**config.mk**
```make
export PLATFORM = asap7
export DESIGN_NAME = apb_master_arbiter_flat
export DESIGN_NICKNAME = d
export VERILOG_FILES = /design/src/rtl/apb_master_arbiter_if.sv /design/src/rtl/apb_master_arbiter.sv /design/src/flat_wrapper.sv
export SDC_FILE = /design/constraint.sdc
export NUM_CORES = 1
export LEC_CHECK = 0
export ABC_AREA = 1
export BUFFER_PORTS_ARGS = -buffer_cell BUFx2_ASAP7_75t_R
export CAP_MARGIN = 20
export CORE_MARGIN = 1
export CORE_UTILIZATION = 57
export CORNER = BC
export CTS_BUF_LIST = BUFx8_ASAP7_75t_R
export DETAILED_ROUTE_END_ITERATION = 10
export GPL_TIMING_DRIVEN = 0
export PLACE_DENSITY = 0.9
export SETUP_SLACK_MARGIN = 15.0
export SLEW_MARGIN = 30
export SYNTH_ARGS = -nofsm -noshare
export SYNTH_HDL_FRONTEND = slang
export SYNTH_SLANG_ARGS = --single-unit
```
**constraint.sdc**
```tcl
# times in ps, capacitances in fF
create_clock -name pclk -period 1010 [get_ports pclk]
set_clock_uncertainty 20 [all_clocks]
set_input_delay 252.5 -clock pclk [delete_from_list [all_inputs] [get_ports pclk]]
set_output_delay 252.5 -clock pclk [all_outputs]
set_load 2 [all_outputs]
```
**src/rtl/apb_master_arbiter_if.sv**
```systemverilog
// ============================================================================
// Module   : apb_master_arbiter_if
// Brief    : Requester command/response and APB master signal bundle.
// Revision : 1.0 - initial release
// ============================================================================
`default_nettype none

interface apb_master_arbiter_if #(
    parameter int NUM_REQ = 4,
    parameter int ADDR_W  = 32,
    parameter int DATA_W  = 32
);
    localparam int STRB_W = DATA_W / 8;

    // Requester side
    logic [NUM_REQ-1:0]        req_valid;
    logic [NUM_REQ-1:0]        req_ready;
    logic [NUM_REQ-1:0]        req_write;
    logic [NUM_REQ*ADDR_W-1:0] req_addr;
    logic [NUM_REQ*DATA_W-1:0] req_wdata;
    logic [NUM_REQ*STRB_W-1:0] req_strb;
    logic [NUM_REQ*3-1:0]      req_prot;
    logic [NUM_REQ-1:0]        rsp_valid;
    logic [DATA_W-1:0]         rsp_rdata;
    logic                      rsp_slverr;

    // APB master side
    logic [ADDR_W-1:0]         paddr;
    logic [2:0]                pprot;
    logic                      psel;
    logic                      penable;
    logic                      pwrite;
    logic [DATA_W-1:0]         pwdata;
    logic [STRB_W-1:0]         pstrb;
    logic                      pready;
    logic [DATA_W-1:0]         prdata;
    logic                      pslverr;

    // The arbiter itself
    modport master (
        input  req_valid, req_write, req_addr, req_wdata, req_strb, req_prot,
        input  pready, prdata, pslverr,
        output req_ready, rsp_valid, rsp_rdata, rsp_slverr,
        output paddr, pprot, psel, penable, pwrite, pwdata, pstrb
    );

    // Requesters plus APB completer
    modport slave (
        output req_valid, req_write, req_addr, req_wdata, req_strb, req_prot,
        output pready, prdata, pslverr,
        input  req_ready, rsp_valid, rsp_rdata, rsp_slverr,
        input  paddr, pprot, psel, penable, pwrite, pwdata, pstrb
    );
endinterface

`default_nettype wire

```
**src/rtl/apb_master_arbiter.sv**
```systemverilog
// ============================================================================
// Module   : apb_master_arbiter
// Brief    : Round-robin arbiter sharing one APB master port among NUM_REQ
//            requesters. Optional ACCESS timeout via APB_ARB_TIMEOUT_EN.
// Revision : 1.0 - initial release
// ============================================================================
`default_nettype none

module apb_master_arbiter #(
    parameter int NUM_REQ        = 4,
    parameter int ADDR_W         = 32,
    parameter int DATA_W         = 32,
    parameter int TIMEOUT_CYCLES = 256
) (
    input  logic                 pclk,
    input  logic                 presetn,
    apb_master_arbiter_if.master bus
);

    localparam int c_STRB_W = DATA_W / 8;
    localparam int c_IDX_W  = $clog2(NUM_REQ);

    generate
        if (NUM_REQ < 2 || NUM_REQ > 8 || (DATA_W % 8) != 0 || TIMEOUT_CYCLES < 2) begin : g_bad_params
            $error("apb_master_arbiter: illegal parameter set");
        end
    endgenerate

    typedef enum logic [1:0] {
        ST_IDLE   = 2'd0,
        ST_SETUP  = 2'd1,
        ST_ACCESS = 2'd2
    } state_t;

    state_t               r_state;
    logic [c_IDX_W-1:0]   r_rr_ptr;
    logic [c_IDX_W-1:0]   r_winner;
    logic                 r_psel;
    logic                 r_penable;
    logic                 r_pwrite;
    logic [ADDR_W-1:0]    r_paddr;
    logic [2:0]           r_pprot;
    logic [DATA_W-1:0]    r_pwdata;
    logic [c_STRB_W-1:0]  r_pstrb;
    logic [NUM_REQ-1:0]   r_rsp_valid;
    logic [DATA_W-1:0]    r_rsp_rdata;
    logic                 r_rsp_slverr;

    logic                 w_any;
    logic [c_IDX_W-1:0]   w_win;
    logic [c_IDX_W:0]     w_cand;
    logic [c_IDX_W-1:0]   w_sel;
    logic                 w_tmo_hit;
    logic                 w_done;

    // Scan from the slot after the last winner, wrapping modulo NUM_REQ
    always_comb begin
        w_any  = 1'b0;
        w_win  = r_rr_ptr;
        w_cand = '0;
        w_sel  = '0;
        for (int k = 1; k <= NUM_REQ; k++) begin
            w_cand = {1'b0, r_rr_ptr} + (c_IDX_W+1)'(k);
            if (w_cand >= (c_IDX_W+1)'(NUM_REQ)) begin
                w_cand = w_cand - (c_IDX_W+1)'(NUM_REQ);
            end
            w_sel = w_cand[c_IDX_W-1:0];
            if (!w_any && bus.req_valid[w_sel]) begin
                w_any = 1'b1;
                w_win = w_sel;
            end
        end
    end

`ifdef APB_ARB_TIMEOUT_EN
    localparam int c_TMO_W = $clog2(TIMEOUT_CYCLES + 1);
    logic [c_TMO_W-1:0] r_tmo_cnt;

    // This wait cycle would bring the count to TIMEOUT_CYCLES
    assign w_tmo_hit = (r_tmo_cnt == c_TMO_W'(TIMEOUT_CYCLES - 1));
`else
    assign w_tmo_hit = 1'b0;
`endif

    assign w_done = (r_state == ST_ACCESS) && (bus.pready || w_tmo_hit);

    always_ff @(posedge pclk or negedge presetn) begin
        if (!presetn) begin
            r_state      <= ST_IDLE;
            r_rr_ptr     <= c_IDX_W'(NUM_REQ - 1);
            r_winner     <= '0;
            r_psel       <= 1'b0;
            r_penable    <= 1'b0;
            r_pwrite     <= 1'b0;
            r_paddr      <= '0;
            r_pprot      <= '0;
            r_pwdata     <= '0;
            r_pstrb      <= '0;
            r_rsp_valid  <= '0;
            r_rsp_rdata  <= '0;
            r_rsp_slverr <= 1'b0;
`ifdef APB_ARB_TIMEOUT_EN
            r_tmo_cnt    <= '0;
`endif
        end else begin
            r_rsp_valid  <= '0;
            r_rsp_rdata  <= '0;
            r_rsp_slverr <= 1'b0;
            case (r_state)
                ST_IDLE: begin
                    if (w_any) begin
                        r_state   <= ST_SETUP;
                        r_rr_ptr  <= w_win;
                        r_winner  <= w_win;
                        r_psel    <= 1'b1;
                        r_penable <= 1'b0;
                        r_pwrite  <= bus.req_write[w_win];
                        r_paddr   <= bus.req_addr[int'(w_win)*ADDR_W +: ADDR_W];
                        r_pprot   <= bus.req_prot[int'(w_win)*3 +: 3];
                        r_pwdata  <= bus.req_write[w_win] ?
                                     bus.req_wdata[int'(w_win)*DATA_W +: DATA_W] : '0;
                        r_pstrb   <= bus.req_write[w_win] ?
                                     bus.req_strb[int'(w_win)*c_STRB_W +: c_STRB_W] : '0;
                    end
                end
                ST_SETUP: begin
                    r_penable <= 1'b1;
                    r_state   <= ST_ACCESS;
`ifdef APB_ARB_TIMEOUT_EN
                    r_tmo_cnt <= '0;
`endif
                end
                ST_ACCESS: begin
                    if (w_done) begin
                        r_state      <= ST_IDLE;
                        r_psel       <= 1'b0;
                        r_penable    <= 1'b0;
                        r_pwrite     <= 1'b0;
                        r_paddr      <= '0;
                        r_pprot      <= '0;
                        r_pwdata     <= '0;
                        r_pstrb      <= '0;
                        r_rsp_valid  <= NUM_REQ'(1) << r_winner;
                        // A real pready outranks a simultaneous timeout
                        r_rsp_slverr <= bus.pready ? bus.pslverr : 1'b1;
                        r_rsp_rdata  <= (bus.pready && !r_pwrite) ? bus.prdata : '0;
                    end
`ifdef APB_ARB_TIMEOUT_EN
                    else begin
                        r_tmo_cnt <= r_tmo_cnt + c_TMO_W'(1);
                    end
`endif
                end
                default: r_state <= ST_IDLE;
            endcase
        end
    end

    assign bus.req_ready  = (r_state == ST_IDLE && w_any) ? (NUM_REQ'(1) << w_win) : '0;
    assign bus.rsp_valid  = r_rsp_valid;
    assign bus.rsp_rdata  = r_rsp_rdata;
    assign bus.rsp_slverr = r_rsp_slverr;
    assign bus.paddr      = r_paddr;
    assign bus.pprot      = r_pprot;
    assign bus.psel       = r_psel;
    assign bus.penable    = r_penable;
    assign bus.pwrite     = r_pwrite;
    assign bus.pwdata     = r_pwdata;
    assign bus.pstrb      = r_pstrb;

endmodule

`default_nettype wire

```
**src/flat_wrapper.sv**
```systemverilog
// flat-port wrapper written by rule: the top's interface ports become plain ports
module apb_master_arbiter_flat 
#(
    parameter int NUM_REQ        = 4,
    parameter int ADDR_W         = 32,
    parameter int DATA_W         = 32,
    parameter int TIMEOUT_CYCLES = 256
)
  (pclk, presetn, bus_req_valid, bus_req_write, bus_req_addr, bus_req_wdata, bus_req_strb, bus_req_prot, bus_pready, bus_prdata, bus_pslverr, bus_req_ready, bus_rsp_valid, bus_rsp_rdata, bus_rsp_slverr, bus_paddr, bus_pprot, bus_psel, bus_penable, bus_pwrite, bus_pwdata, bus_pstrb);
  apb_master_arbiter_if #(.NUM_REQ(NUM_REQ), .ADDR_W(ADDR_W), .DATA_W(DATA_W)) bus_i ();
  input  logic pclk;
  input  logic presetn;
  input wire logic [$bits(bus_i.req_valid)-1:0] bus_req_valid;
  input wire logic [$bits(bus_i.req_write)-1:0] bus_req_write;
  input wire logic [$bits(bus_i.req_addr)-1:0] bus_req_addr;
  input wire logic [$bits(bus_i.req_wdata)-1:0] bus_req_wdata;
  input wire logic [$bits(bus_i.req_strb)-1:0] bus_req_strb;
  input wire logic [$bits(bus_i.req_prot)-1:0] bus_req_prot;
  input wire logic [$bits(bus_i.pready)-1:0] bus_pready;
  input wire logic [$bits(bus_i.prdata)-1:0] bus_prdata;
  input wire logic [$bits(bus_i.pslverr)-1:0] bus_pslverr;
  output wire logic [$bits(bus_i.req_ready)-1:0] bus_req_ready;
  output wire logic [$bits(bus_i.rsp_valid)-1:0] bus_rsp_valid;
  output wire logic [$bits(bus_i.rsp_rdata)-1:0] bus_rsp_rdata;
  output wire logic [$bits(bus_i.rsp_slverr)-1:0] bus_rsp_slverr;
  output wire logic [$bits(bus_i.paddr)-1:0] bus_paddr;
  output wire logic [$bits(bus_i.pprot)-1:0] bus_pprot;
  output wire logic [$bits(bus_i.psel)-1:0] bus_psel;
  output wire logic [$bits(bus_i.penable)-1:0] bus_penable;
  output wire logic [$bits(bus_i.pwrite)-1:0] bus_pwrite;
  output wire logic [$bits(bus_i.pwdata)-1:0] bus_pwdata;
  output wire logic [$bits(bus_i.pstrb)-1:0] bus_pstrb;
  assign bus_i.req_valid = bus_req_valid;
  assign bus_i.req_write = bus_req_write;
  assign bus_i.req_addr = bus_req_addr;
  assign bus_i.req_wdata = bus_req_wdata;
  assign bus_i.req_strb = bus_req_strb;
  assign bus_i.req_prot = bus_req_prot;
  assign bus_i.pready = bus_pready;
  assign bus_i.prdata = bus_prdata;
  assign bus_i.pslverr = bus_pslverr;
  assign bus_req_ready = bus_i.req_ready;
  assign bus_rsp_valid = bus_i.rsp_valid;
  assign bus_rsp_rdata = bus_i.rsp_rdata;
  assign bus_rsp_slverr = bus_i.rsp_slverr;
  assign bus_paddr = bus_i.paddr;
  assign bus_pprot = bus_i.pprot;
  assign bus_psel = bus_i.psel;
  assign bus_penable = bus_i.penable;
  assign bus_pwrite = bus_i.pwrite;
  assign bus_pwdata = bus_i.pwdata;
  assign bus_pstrb = bus_i.pstrb;
  apb_master_arbiter #(.NUM_REQ(NUM_REQ), .ADDR_W(ADDR_W), .DATA_W(DATA_W), .TIMEOUT_CYCLES(TIMEOUT_CYCLES)) u_core (.pclk(pclk), .presetn(presetn), .bus(bus_i));
endmodule
```
======== Word level (Yosys, flattened, before mapping) ========
Cells that the tools add are included.
storage, ports and cells
  register bits after elaboration ......... 117
  word-level logic and storage cells ...... 112
cells by class
  multiply operators ...................... 1
  reduce and logical (&&, ||, !) cells .... 17
  order comparisons ....................... 9
  $add $sub $neg .......................... 8
  shifts and indexed selects .............. 6
  equality and inequality tests ........... 4
  mux-type cells .......................... 54
operators by type and width
  cell                                                                           count
  128-bit by 8-bit variable part select with 32-bit output                       2
  32-bit 2-to-1 mux                                                              7
  32-bit one-hot mux with 2 select lines                                         2
  12-bit by 32-bit variable part select with 3-bit output                        1
  4-bit 2-to-1 mux                                                               6
  2-bit 2-to-1 mux                                                               10
  1-bit 2-to-1 mux                                                               16
  16-bit by 5-bit variable part select with 4-bit output                         1
  2-bit by 3-bit less-than comparator with 1-bit output (second input constant)  5
  3-bit >= comparator (second input constant)                                    4
  1-bit binary-select mux with 2-bit select                                      5
  4-bit one-hot mux with 2 select lines                                          1
  1-bit by 2-bit left shift with 4-bit output (first input constant)             2
  2-bit by 1-bit subtractor with 2-bit output (second input constant)            4
  2-bit by 2-bit adder with 3-bit output (second input constant)                 2
  1-bit logical AND                                                              6
  3-bit 2-to-1 mux                                                               2
  2-bit one-hot mux with 3 select lines                                          1
  3-bit one-hot mux with 2 select lines                                          1
  3-bit AND reduction                                                            2
  1-bit zero test                                                                4
  2-bit by 2-bit multiplier with 4-bit output (second input constant)            1
  2-bit by 1-bit inequality test with 1-bit output (second input constant)       2
  1-bit one-hot mux with 2 select lines                                          2
  9 further kinds                                                                10

======== Longest topological paths before layout ========
Gate-level depths: netlist of the first run.
  depth in word-level cells ............... 20
  gate-level depth with buffers ........... 14
  mapped depth without buffers ............ 12

======== Worst setup path before layout of the first run ========
OpenSTA, ideal clock, no wires.
  path type ............................... in2out
  from .................................... input bus_req_valid[1]
  to ...................................... output bus_req_ready[0]
  path slack .............................. 300.1 ps
  path buffers ............................ 2
  stages on the path ...................... 11
  data arrival time ....................... 437.4 ps
  cells stage by stage .................... INVx1 NAND2x1 AOI21x1 INVx1 AOI21x1 NAND2x1 OR2x2 NAND2x2 BUFx3 BUFx2 AND3x1
between the ends
  cells in the longest elaborated chain, start to end .. 14
ends and longest elaborated chain
  item                                                                              line                       source
  start: declaration                                                                flat_wrapper.sv:13         input wire logic [$bits(bus_i.req_valid)-1:0] bus_req_valid;
  1-bit binary-select mux with 2-bit select                                         apb_master_arbiter.sv:68   if (!w_any && bus.req_valid[w_sel]) begin
  1-bit 2-to-1 mux (implied by the code)                                            apb_master_arbiter.sv:68
  1-bit 2-to-1 mux                                                                  apb_master_arbiter.sv:68
  1-bit zero test                                                                   apb_master_arbiter.sv:68
  1-bit logical AND                                                                 apb_master_arbiter.sv:68
  1-bit 2-to-1 mux                                                                  apb_master_arbiter.sv:68
  1-bit zero test                                                                   apb_master_arbiter.sv:68
  1-bit logical AND                                                                 apb_master_arbiter.sv:68
  1-bit 2-to-1 mux                                                                  apb_master_arbiter.sv:68
  1-bit zero test                                                                   apb_master_arbiter.sv:68
  1-bit logical AND                                                                 apb_master_arbiter.sv:68
  2-bit 2-to-1 mux or 1-bit 2-to-1 mux (tied branches)                              apb_master_arbiter.sv:68
  1-bit by 2-bit left shift with 4-bit output or 1-bit logical AND (tied branches)  apb_master_arbiter.sv:159  assign bus.req_ready = (r_state == ST_IDLE && w_any) ? (NUM_REQ'(1) << w_win) : '0;
  4-bit 2-to-1 mux (*)                                                              apb_master_arbiter.sv:159
  end: declaration                                                                  flat_wrapper.sv:22         output wire logic [$bits(bus_i.req_ready)-1:0] bus_req_ready;
Every way passes the cells marked *; elsewhere a longest branch is shown, timed or not. The select of a mux whose other input is x is not followed.

======== Worst setup path in the final report of the first run ========
  from .................................... input bus_req_valid[1]
  to ...................................... output bus_req_ready[3]
The elaborated chain is that of the path after synthesis.

==> qor.txt, run 1 <==
status -> complete, no violations
max-cap violations -> 0
Die X-Extent -> 18.36 um
clock buffer depth -> 2
final net count -> 2320
ANT nets after route -> 0
fraction of layout cells with a size suffix above 1 -> 29.08%
Final Hold Fails -> 0
TritonCTS clock tree -> done
Resize count post-CTS -> 0
root buf cell -> BUFx8
Tot GR Track Use -> 14.65%
port bufs -> 442
Place WS -> 249.3 ps
IO Pins -> 443
flops & latches, synth -> 117
first-pass GRT wire length -> 6.382 mm
Distinct cells, synth -> 25
number of global-route vias before repair -> 13060
endpoints failing setup -> 0
Simple-Gate Fraction of Synth Area -> 29.77%
Mean Syn Cell Area -> 0.1079 um^2
clock latency on the worst-skew pair -> 47 ps
Slew Limit Fails -> 0
worst min-delay path class -> reg2reg
GPL Wtd Cong -> 0.6090
Yosys Warn Count -> 1
# diodes -> 0
DP HPWL -> 3.472 mm
chip height -> 18.36 um
Area Growth Syn to Fin -> 30.26%
Sink Count -> 117
Cells after Synth -> 1413
fin crit share -> 75.27%
largest net degree at the start of global routing -> 51
kind of critical path -> in2out
Hold Buf Count CTS -> 0
Final min period -> 760.2 ps
Setup TNS -> 0 ps
compound-gate portion of the synthesized area -> 26.04%
RSZ-0062 raised after global routing -> false
required time worst endpoint -> 738 ps
Netlist Area Pre-Place -> 152.5 um^2
Routed WL per cell -> 1.916 um
commonest non-fill, non-tap cells in the layout -> BUFx2, INVx1, NOR2x1
slack of the critical path -> 249.8 ps
DRT Pass-1 Iters -> 4
fmax -> 1315 MHz
XOR/XNOR share of the synthesized area -> 0.1147%
Initial Utilization -> 57.72%
Via Count -> 13120
largest family of logic cells by synthesized area -> simple AND/OR/NAND/NOR gates
crit path max fanout -> 10
Post-CTS Setup Inserts -> 0
Startpoint Class -> input pin
Seq/Total Area, Yosys -> 29.09%
commonest non-fill, non-tap cell in the layout -> BUFx2
Slew headroom -> 61.31%
crit path DAT -> 488 ps
die area -> 336.9 um^2
worst slew pin tran -> 123.8 ps
post-synthesis adder-cell area fraction -> 0%
Starting DRT DRC Count -> 198
drt drc -> 0
Row Count -> 60
CORE AREA -> 264.2 um^2
Setup crit end kind -> output port
Vias/cell -> 6.176
H-tree levels -> 4
total wire length -> 4.071 mm
CTS clk-pin slew, worst paths -> 12 ps
Fillers -> 1436
Num CTS Buffers -> 17
total gr overflow -> 0
## synthesized netlist by cell type
| cell | count | area share (%) |
|---|---|---|
| INVx1 | 344 | 9.9 |
| NOR2x1 | 260 | 15 |
| AOI21x1 | 256 | 20 |
| NAND2x1 | 199 | 11 |
| DFFASRHQNx1 | 117 | 29 |
| OAI21x1 | 77 | 5.9 |
| BUFx2 | 55 | 2.6 |
| AND3x1 | 39 | 2.2 |
| BUFx3 | 31 | 1.8 |
| AO21x1 | 7 | 0.40 |
| AND2x2 | 6 | 0.34 |
| BUFx4f | 4 | 0.31 |
| INVx2 | 3 | 0.11 |
| BUFx6f | 2 | 0.19 |
| NAND2x2 | 2 | 0.19 |
| NOR3x1 | 2 | 0.21 |
| AO221x1 | 1 | 0.096 |
| BUFx5 | 1 | 0.076 |
| NAND3x1 | 1 | 0.11 |
| NAND3x2 | 1 | 0.19 |
| NOR2x2 | 1 | 0.096 |
| OA21x2 | 1 | 0.067 |
| OR2x2 | 1 | 0.057 |
| TIEHIx1 | 1 | 0.029 |
| XOR2x1 | 1 | 0.11 |
## state kept, by name, summed over array words and instances, names as in the netlist
register,count
u_core.bus.pwdata,32
u_core.bus.pprot,3
u_core.bus.rsp_slverr,1
u_core.bus.paddr,32
u_core.bus.penable,1
u_core.r_winner,2
u_core.bus.psel,1
u_core.r_rr_ptr,2
u_core.bus.rsp_rdata,32
u_core.bus.pstrb,4
u_core.bus.rsp_valid,4
u_core.bus.pwrite,1
u_core.r_state,2
## layout make-up
type / count / area (um^2) / area share (%)
Sequential cell: 117 / 44.35 / 22.33
Tie cell: 117 / 5.118 / 2.577
Timing Repair Buffer: 444 / 32.89 / 16.56
Inverter: 347 / 15.22 / 7.664
Clock inverter: 15 / 1.706 / 0.8588
Buffer: 93 / 7.596 / 3.824
Tap cell: 120 / 3.499 / 1.762
Clock buffer: 17 / 2.974 / 1.497
Multi-Input combinational cell: 855 / 85.26 / 42.93
## worst paths after layout
| path | slack (ps) | end | startpoint | cells past startpoint |
|---|---|---|---|---|
| min in group asynchronous | 192 | u_core.bus.rsp_rdata[20] | presetn | 1 |
| setup / recovery | 250 | bus_req_ready[3] | bus_req_valid[1] | 13 |
| max in group asynchronous | 696 | u_core.r_rr_ptr[1] | presetn | 2 |
| setup reg to reg | 682 | u_core.bus.pwdata[5] | u_core.r_rr_ptr[0] | 13 |
| hold / removal | 23 | u_core.bus.rsp_valid[1] | u_core.r_winner[1] | 1 |
| hold reg to reg | 23 | u_core.bus.rsp_valid[1] | u_core.r_winner[1] | 1 |
## through the flow
step,util (%),cells,instance area (um^2),hold slack (ps)
4_1_cts,75.18,2125,198.6,22.67
2_1_floorplan,-,1529,157.6,23.97
3_3_place_gp,73.16,2091,193.3,24.74
3_5_place_dp,73.41,2093,193.9,25.23
6_report,75.18,2125,198.6,23.09
5_1_grt,75.18,2125,198.6,24.97
## logic make-up (layout without fill, tap and decap cells)
family | after synthesis | after routing
AOI/OAI and AO/OA | 342 | 342
xor gates and xnor gates | 1 | 1
buffers and inverters | 440 | 916
DFF | 117 | 117
other | 1 | 117
and+or+nand+nor | 512 | 512
## per-layer routing
layer,vias to the layer above,track usage (%),wire (um)
M1,5234,-,-
M2,6622,30.22,1287
M3,976,27.94,1844
M4,290,6.261,554
M5,2,8.235,385
M6,0,0,0
M7,-,0,0
## worst max-delay path, cell delays in order
cell and delay, ps:
BUFx2 13, INVx1 11, NAND2x1 13, AOI21x1 19
INVx1 13, AOI21x1 17, OAI21x1 12, NAND2x1 23
BUFx3 27, BUFx3 26, NOR2x1 20, AND2x2 21
BUFx2 16
Power of run 1 is not shown: default switching activity piles up to over one toggle a cycle in this logic, so the estimate is an artifact.
==> run 2, diff against run 1 <==
--- a/config.mk
+++ b/config.mk
@@ -9,12 +9,12 @@
 export BUFFER_PORTS_ARGS = -buffer_cell BUFx2_ASAP7_75t_R
 export CAP_MARGIN = 20
 export CORE_MARGIN = 1
-export CORE_UTILIZATION = 57
+export CORE_UTILIZATION = 48
 export CORNER = BC
 export CTS_BUF_LIST = BUFx8_ASAP7_75t_R
 export DETAILED_ROUTE_END_ITERATION = 10
 export GPL_TIMING_DRIVEN = 0
-export PLACE_DENSITY = 0.9
+export PLACE_DENSITY = 0.81
 export SETUP_SLACK_MARGIN = 15.0
 export SLEW_MARGIN = 30
 export SYNTH_ARGS = -nofsm -noshare
==> constraint.sdc (replaced) <==
# times in ps, capacitances in fF
create_clock -name pclk -period 690 [get_ports pclk]
set_clock_uncertainty 20 [all_clocks]
set_input_delay 172.5 -clock pclk [delete_from_list [all_inputs] [get_ports pclk]]
set_output_delay 172.5 -clock pclk [all_outputs]
set_load 2 [all_outputs]
==> run 2 against run 1 <==
  * Global-route usage is 1.9 points lower
  * Flip-flop and latch count stayed put
  * Utilization is 11 points lower
==> qor.txt, run 2 (synthesis results as in run 1) <==
RSZ-0062 raised after global routing -> false
root buf cell -> BUFx8
CP Cell Sequence -> BUFx2, INVx1, NAND2x1, AOI21x1, INVx1, AOI21x1, OAI21x1, NAND2x1, BUFx3, BUFx3, NOR2x1, AND2x2, BUFx2
Slowest cell on crit path -> BUFx3
WHS Path Cells -> 1 (unchanged)
DRT Pass-1 Iters -> 4 (unchanged)
Post-Layout Cell Count -> 2135 (+0.47%)
first-pass GRT wire length -> 6.324 mm (-0.91%)
Hold Buf Count CTS -> 0 (unchanged)
Buf/Inv on CP -> 6 (unchanged)
DP HPWL -> 3.499 mm (+0.76%)
Row Count -> 65 (+8.3%)
status -> complete, no violations
Starting DRT DRC Count -> 133 (-33%)
GPL Wtd Cong -> 0.5917 (-2.8%)
number of global-route vias before repair -> 12920 (-1.0%)
Slew Limit Fails -> 0 (unchanged)
Routed WL per cell -> 1.941 um (+1.3%)
hold_ws -> 23.97 ps (+0.8854 ps)
Die X-Extent -> 19.82 um (+8.0%)
Cell Count Post-Placement -> 2103 (+0.48%)
total gr overflow -> 0 (unchanged)
chip height -> 19.82 um (+8.0%)
Startpoint Class -> input pin
# diodes -> 0 (unchanged)
Area Growth Syn to Fin -> 31.08%
fraction of layout cells with a size suffix above 1 -> 29.13% (+0.050 points)
IO Pins -> 443 (unchanged)
die area -> 393.0 um^2 (+17%)
port bufs -> 442 (unchanged)
kind of critical path -> in2out
CORE AREA -> 311.8 um^2 (+18%)
crit path max fanout -> 10 (unchanged)
endpoints failing setup -> 0 (unchanged)
Tot GR Track Use -> 12.74% (-1.9 points)
Vias/cell -> 6.148 (-0.45%)
Levels on crit path -> 13 (unchanged)
Post-CTS Setup Inserts -> 0 (unchanged)
total wire length -> 4.143 mm (+1.8%)
CP delay by family, top -> buffers and inverters
CTS clk-pin slew, worst paths -> 12 ps (about the same)
fin crit share -> 87.72%
required time worst endpoint -> 498 ps (-240 ps)
TritonCTS clock tree -> done
Reg2Reg Depth -> 14 (+1)
Final min period -> 605.3 ps
Num CTS Buffers -> 17 (unchanged)
Setup TNS -> 0 ps (unchanged)
M4 usage -> 5.243% (-1.0 points)
Sink Count -> 117 (unchanged)
Via Count -> 13130 (+0.023%)
H-tree levels -> 4 (unchanged)
final net count -> 2320 (unchanged)
Initial Utilization -> 48.90% (-8.8 points)
commonest non-fill, non-tap cell in the layout -> BUFx2
Slew headroom -> 62.09% (+0.78 points)
Resize count post-CTS -> 0 (unchanged)
max-cap violations -> 0 (unchanged)
CP peak stage delay -> 29 ps (+2 ps)
worst slew pin tran -> 121.3 ps (-2.511 ps)
Setup crit end kind -> output port
M2 Resource Use GR -> 26.62% (-3.6 points)
worst min-delay path class -> reg2reg
drt drc -> 0 (unchanged)
clock latency on the worst-skew pair -> 47 ps (about the same)
M3 GRT Util -> 24.85% (-3.1 points)
clock buffer depth -> 2 (unchanged)
commonest non-fill, non-tap cells in the layout -> BUFx2, INVx1, NOR2x1
Final Hold Fails -> 0 (unchanged)
GRT busiest layer -> M2
largest net degree at the start of global routing -> 44 (-14%)
fmax -> 1652 MHz
crit path DAT -> 413 ps (-75 ps)
ANT nets after route -> 0 (unchanged)
run 2: metal layers:
metal  share of wire (%)  up-vias  wire length [um]
M3                    45      908              1884
M6                     0        0                 0
M5                   8.6        2               358
M2                    33     6696              1349
M4                    13      287               550
M1                     -     5234                 -
M7                     0        -                 0
run 2: through the flow:
stage	cell area, um^2	worst slack (ps)	utilization, %
global route	199.9	74.59	64.10
detailed placement	194.2	85.34	62.30
finish	199.9	84.74	64.10
CTS	199.9	84.12	64.10
floorplan	157.6	140.1	-
global placement	193.6	86.68	62.08
run 2: worst paths after layout:
path / slack (ps) / to / startpoint
setup / recovery: 85 / bus_req_ready[1] / bus_req_valid[1]
hold / removal: 24 / u_core.bus.rsp_valid[1] / u_core.r_winner[1]
setup reg to reg: 364 / u_core.bus.pwdata[31] / u_core.r_rr_ptr[0]
hold reg to reg: 24 / u_core.bus.rsp_valid[1] / u_core.r_winner[1]
max in group asynchronous: 465 / u_core.bus.paddr[25] / presetn
min in group asynchronous: 108 / u_core.bus.rsp_rdata[30] / presetn
run 2: area by class of cell:
| cell class | instances | area, um^2 |
|---|---|---|
| clock buffer | 17 | 2.974 |
| inverter | 347 | 15.22 |
| timing repair buffer | 444 | 32.89 |
| buffer | 93 | 7.596 |
| sequential | 117 | 44.35 |
| clock inverter | 15 | 2.654 |
| tie | 117 | 5.118 |
| multi-input combinational | 855 | 85.26 |
| tap | 130 | 3.791 |
| fill | 1771 | 111.9 |
Power of run 2 is left out for the same reason.
==> run 3, diff against run 2 <==
--- a/config.mk
+++ b/config.mk
@@ -9,12 +9,12 @@
 export BUFFER_PORTS_ARGS = -buffer_cell BUFx2_ASAP7_75t_R
 export CAP_MARGIN = 20
 export CORE_MARGIN = 1
-export CORE_UTILIZATION = 48
+export CORE_UTILIZATION = 53
 export CORNER = BC
 export CTS_BUF_LIST = BUFx8_ASAP7_75t_R
 export DETAILED_ROUTE_END_ITERATION = 10
 export GPL_TIMING_DRIVEN = 0
-export PLACE_DENSITY = 0.81
+export PLACE_DENSITY = 0.85
 export SETUP_SLACK_MARGIN = 15.0
 export SLEW_MARGIN = 30
 export SYNTH_ARGS = -nofsm -noshare
==> constraint.sdc (replaced) <==
# times in ps, capacitances in fF
create_clock -name pclk -period 600 [get_ports pclk]
set_clock_uncertainty 20 [all_clocks]
set_input_delay 150 -clock pclk [delete_from_list [all_inputs] [get_ports pclk]]
set_output_delay 150 -clock pclk [all_outputs]
set_load 2 [all_outputs]
==> run 3 against run 2 <==
  * Wire length barely moved
  * Count of clock-buffer cells in the layout rose by 1
  * Register-to-register slack got worse by 93 ps
  * Non-clock buffer count did not move
  * Worst hold slack improved by 2.3 ps
  * Final area fell by 0.50%
  * Via count did not move
  * Cell count fell by 0.28%
  * Utilization rose by 6.2 points
  * Worst setup slack got worse by 42 ps
  * Sequential share of layout area rose by 0.11 points
==> qor.txt, run 3 (synthesis results as in run 1) <==
commonest non-fill, non-tap cells in the layout -> BUFx2, INVx1, NOR2x1
DRT Pass-1 Iters -> 4 (unchanged)
fraction of layout cells with a size suffix above 1 -> 29.13% (unchanged)
endpoints failing setup -> 0 (unchanged)
CP Cell Sequence -> BUFx2, INVx1, NAND2x1, AOI21x1, INVx1, AOI21x1, OAI21x1, NAND2x1, BUFx3, BUFx3, NOR2x1, AND2x2, BUFx2
ANT nets after route -> 0 (unchanged)
WL M3 -> 1.910 mm (+1.4%)
IO Pins -> 443 (unchanged)
chip height -> 18.96 um (-4.3%)
number of global-route vias before repair -> 12990 (+0.50%)
first-pass GRT wire length -> 6.433 mm (+1.7%)
Slew headroom -> 69.40% (+7.3 points)
Die X-Extent -> 18.96 um (-4.3%)
wire length on M2 -> 1.341 mm (-0.59%)
R2R Path End -> u_core.bus.pwdata[8]
final net count -> 2320 (unchanged)
# diodes -> 0 (unchanged)
CTS clk-pin slew, worst paths -> 11 ps (about the same)
required time worst endpoint -> 430 ps (-68 ps)
drt drc -> 0 (unchanged)
Sink Count -> 117 (unchanged)
Slew Limit Fails -> 0 (unchanged)
Layout Utilization -> 70.28% (+6.2 points)
post-route cell area -> 198.9 um^2 (-0.50%)
Reg2Reg Depth -> 13 (-1)
Routed WL per cell -> 1.946 um (+0.31%)
GPL Wtd Cong -> 0.5880 (-0.63%)
TritonCTS clock tree -> done
port bufs -> 442 (unchanged)
RSZ-0062 raised after global routing -> false
Setup TNS -> 0 ps (unchanged)
placed cell areas -> 194.1 um^2 (about the same)
commonest non-fill, non-tap cell in the layout -> BUFx2
total gr overflow -> 0 (unchanged)
Via Count -> 13130 (unchanged)
R2R Setup Slk -> 271 ps (-93 ps)
Area Growth Syn to Fin -> 30.42%
Slowest cell on crit path -> BUFx3
Row Count -> 62 (-4.6%)
crit path max fanout -> 10 (unchanged)
DP HPWL -> 3.502 mm (about the same)
Critical Path Start -> bus_req_valid[1]
Tot GR Track Use -> 14.03% (+1.3 points)
wire length on M4 -> 536 um (-2.5%)
worst slew pin tran -> 97.92 ps (-23.38 ps)
Final Hold Fails -> 0 (unchanged)
fin crit share -> 92.87%
largest net degree at the start of global routing -> 51 (+16%)
clock latency on the worst-skew pair -> 48 ps (about the same)
Num CTS Buffers -> 17 (unchanged)
clock buffer depth -> 2 (unchanged)
Final min period -> 557.2 ps
FF-to-FF Start -> u_core.r_rr_ptr[0]
Initial Utilization -> 53.89% (+5.0 points)
Setup crit end kind -> output port
Starting DRT DRC Count -> 227 (+71%)
die area -> 359.5 um^2 (-8.5%)
crit path DAT -> 387 ps (-26 ps)
worst min-delay path class -> reg2reg
Startpoint Class -> input pin
HP Start -> u_core.r_winner[1]
Cell Count Post-Placement -> 2097 (-0.29%)
Hold Buf Count CTS -> 0 (unchanged)
crit path to -> bus_req_ready[1]
Post-Layout Cell Count -> 2129 (-0.28%)
Resize count post-CTS -> 0 (unchanged)
H-tree levels -> 4 (unchanged)
CP peak stage delay -> 28 ps (about the same)
CORE AREA -> 282.9 um^2 (-9.3%)
kind of critical path -> in2out
fmax -> 1795 MHz
total wire length -> 4.144 mm (about the same)
Post-CTS Setup Inserts -> 0 (unchanged)
root buf cell -> BUFx8
status -> complete, no violations
Vias/cell -> 6.166 (+0.28%)
max-cap violations -> 0 (unchanged)
==> run 3: cell count changes in the layout (fill, tap and decap cells not counted) <==
cell          change
CKINVDCx5p33      -4
INVx5             +2
BUFx8             +1
INVx3             +1
==> run 3: how the worst min path moves through the flow <==
| stage | to | slack, ps | depth (start not counted) |
|---|---|---|---|
| final | u_core.bus.rsp_valid[1] | 26 | 1 |
| after global routing | u_core.bus.rsp_valid[1] | 28 | 1 |
| after CTS | u_core.bus.rsp_valid[1] | 26 | 1 |
| after detailed placement | u_core.bus.rsp_valid[1] | 26 | 1 |
| after global placement | u_core.bus.rsp_valid[1] | 25 | 1 |
| after floorplan | u_core.bus.rsp_valid[0] | 24 | 1 |
==> run 3: worst max-delay path, delay by kind of cell <==
family / cells / cell delay (ps)
buffers and inverters: 6 / 105
AND/OR/NAND/NOR: 4 / 79
AO/OA/AOI/OAI: 3 / 47
==> run 3: final cells by class <==
type                    count  area, um^2
multi-input cells         855       85.26
fillers                  1576       84.08
flip-flops and latches    117       44.35
repair buffers            444       32.89
inverters                 347       15.22
plain buffers              93       7.596
tie cells                 117       5.118
well taps                 124       3.616
clock buffers              18       3.149
clock inverters            14       1.648
==> run 3: per-layer routing <==
| metal | GRT usage (%) | vias up | part of all wire, % |
|---|---|---|---|
| M7 | 0 | - | 0 |
| M6 | 0 | 0 | 0 |
| M5 | 7.275 | 0 | 8.6 |
| M4 | 5.465 | 286 | 13 |
| M3 | 27.12 | 970 | 46 |
| M2 | 29.41 | 6637 | 32 |
| M1 | - | 5234 | - |
==> run 3: through the flow <==
step | hold WS [ps] | setup WS, ps
2_1_floorplan | 23.97 | 95.11
3_3_place_gp | 24.90 | 44.82
3_5_place_dp | 26.36 | 42.92
4_1_cts | 26.43 | 41.44
5_1_grt | 27.61 | 30.82
6_report | 26.29 | 42.79
Power of run 3 is left out for the same reason.
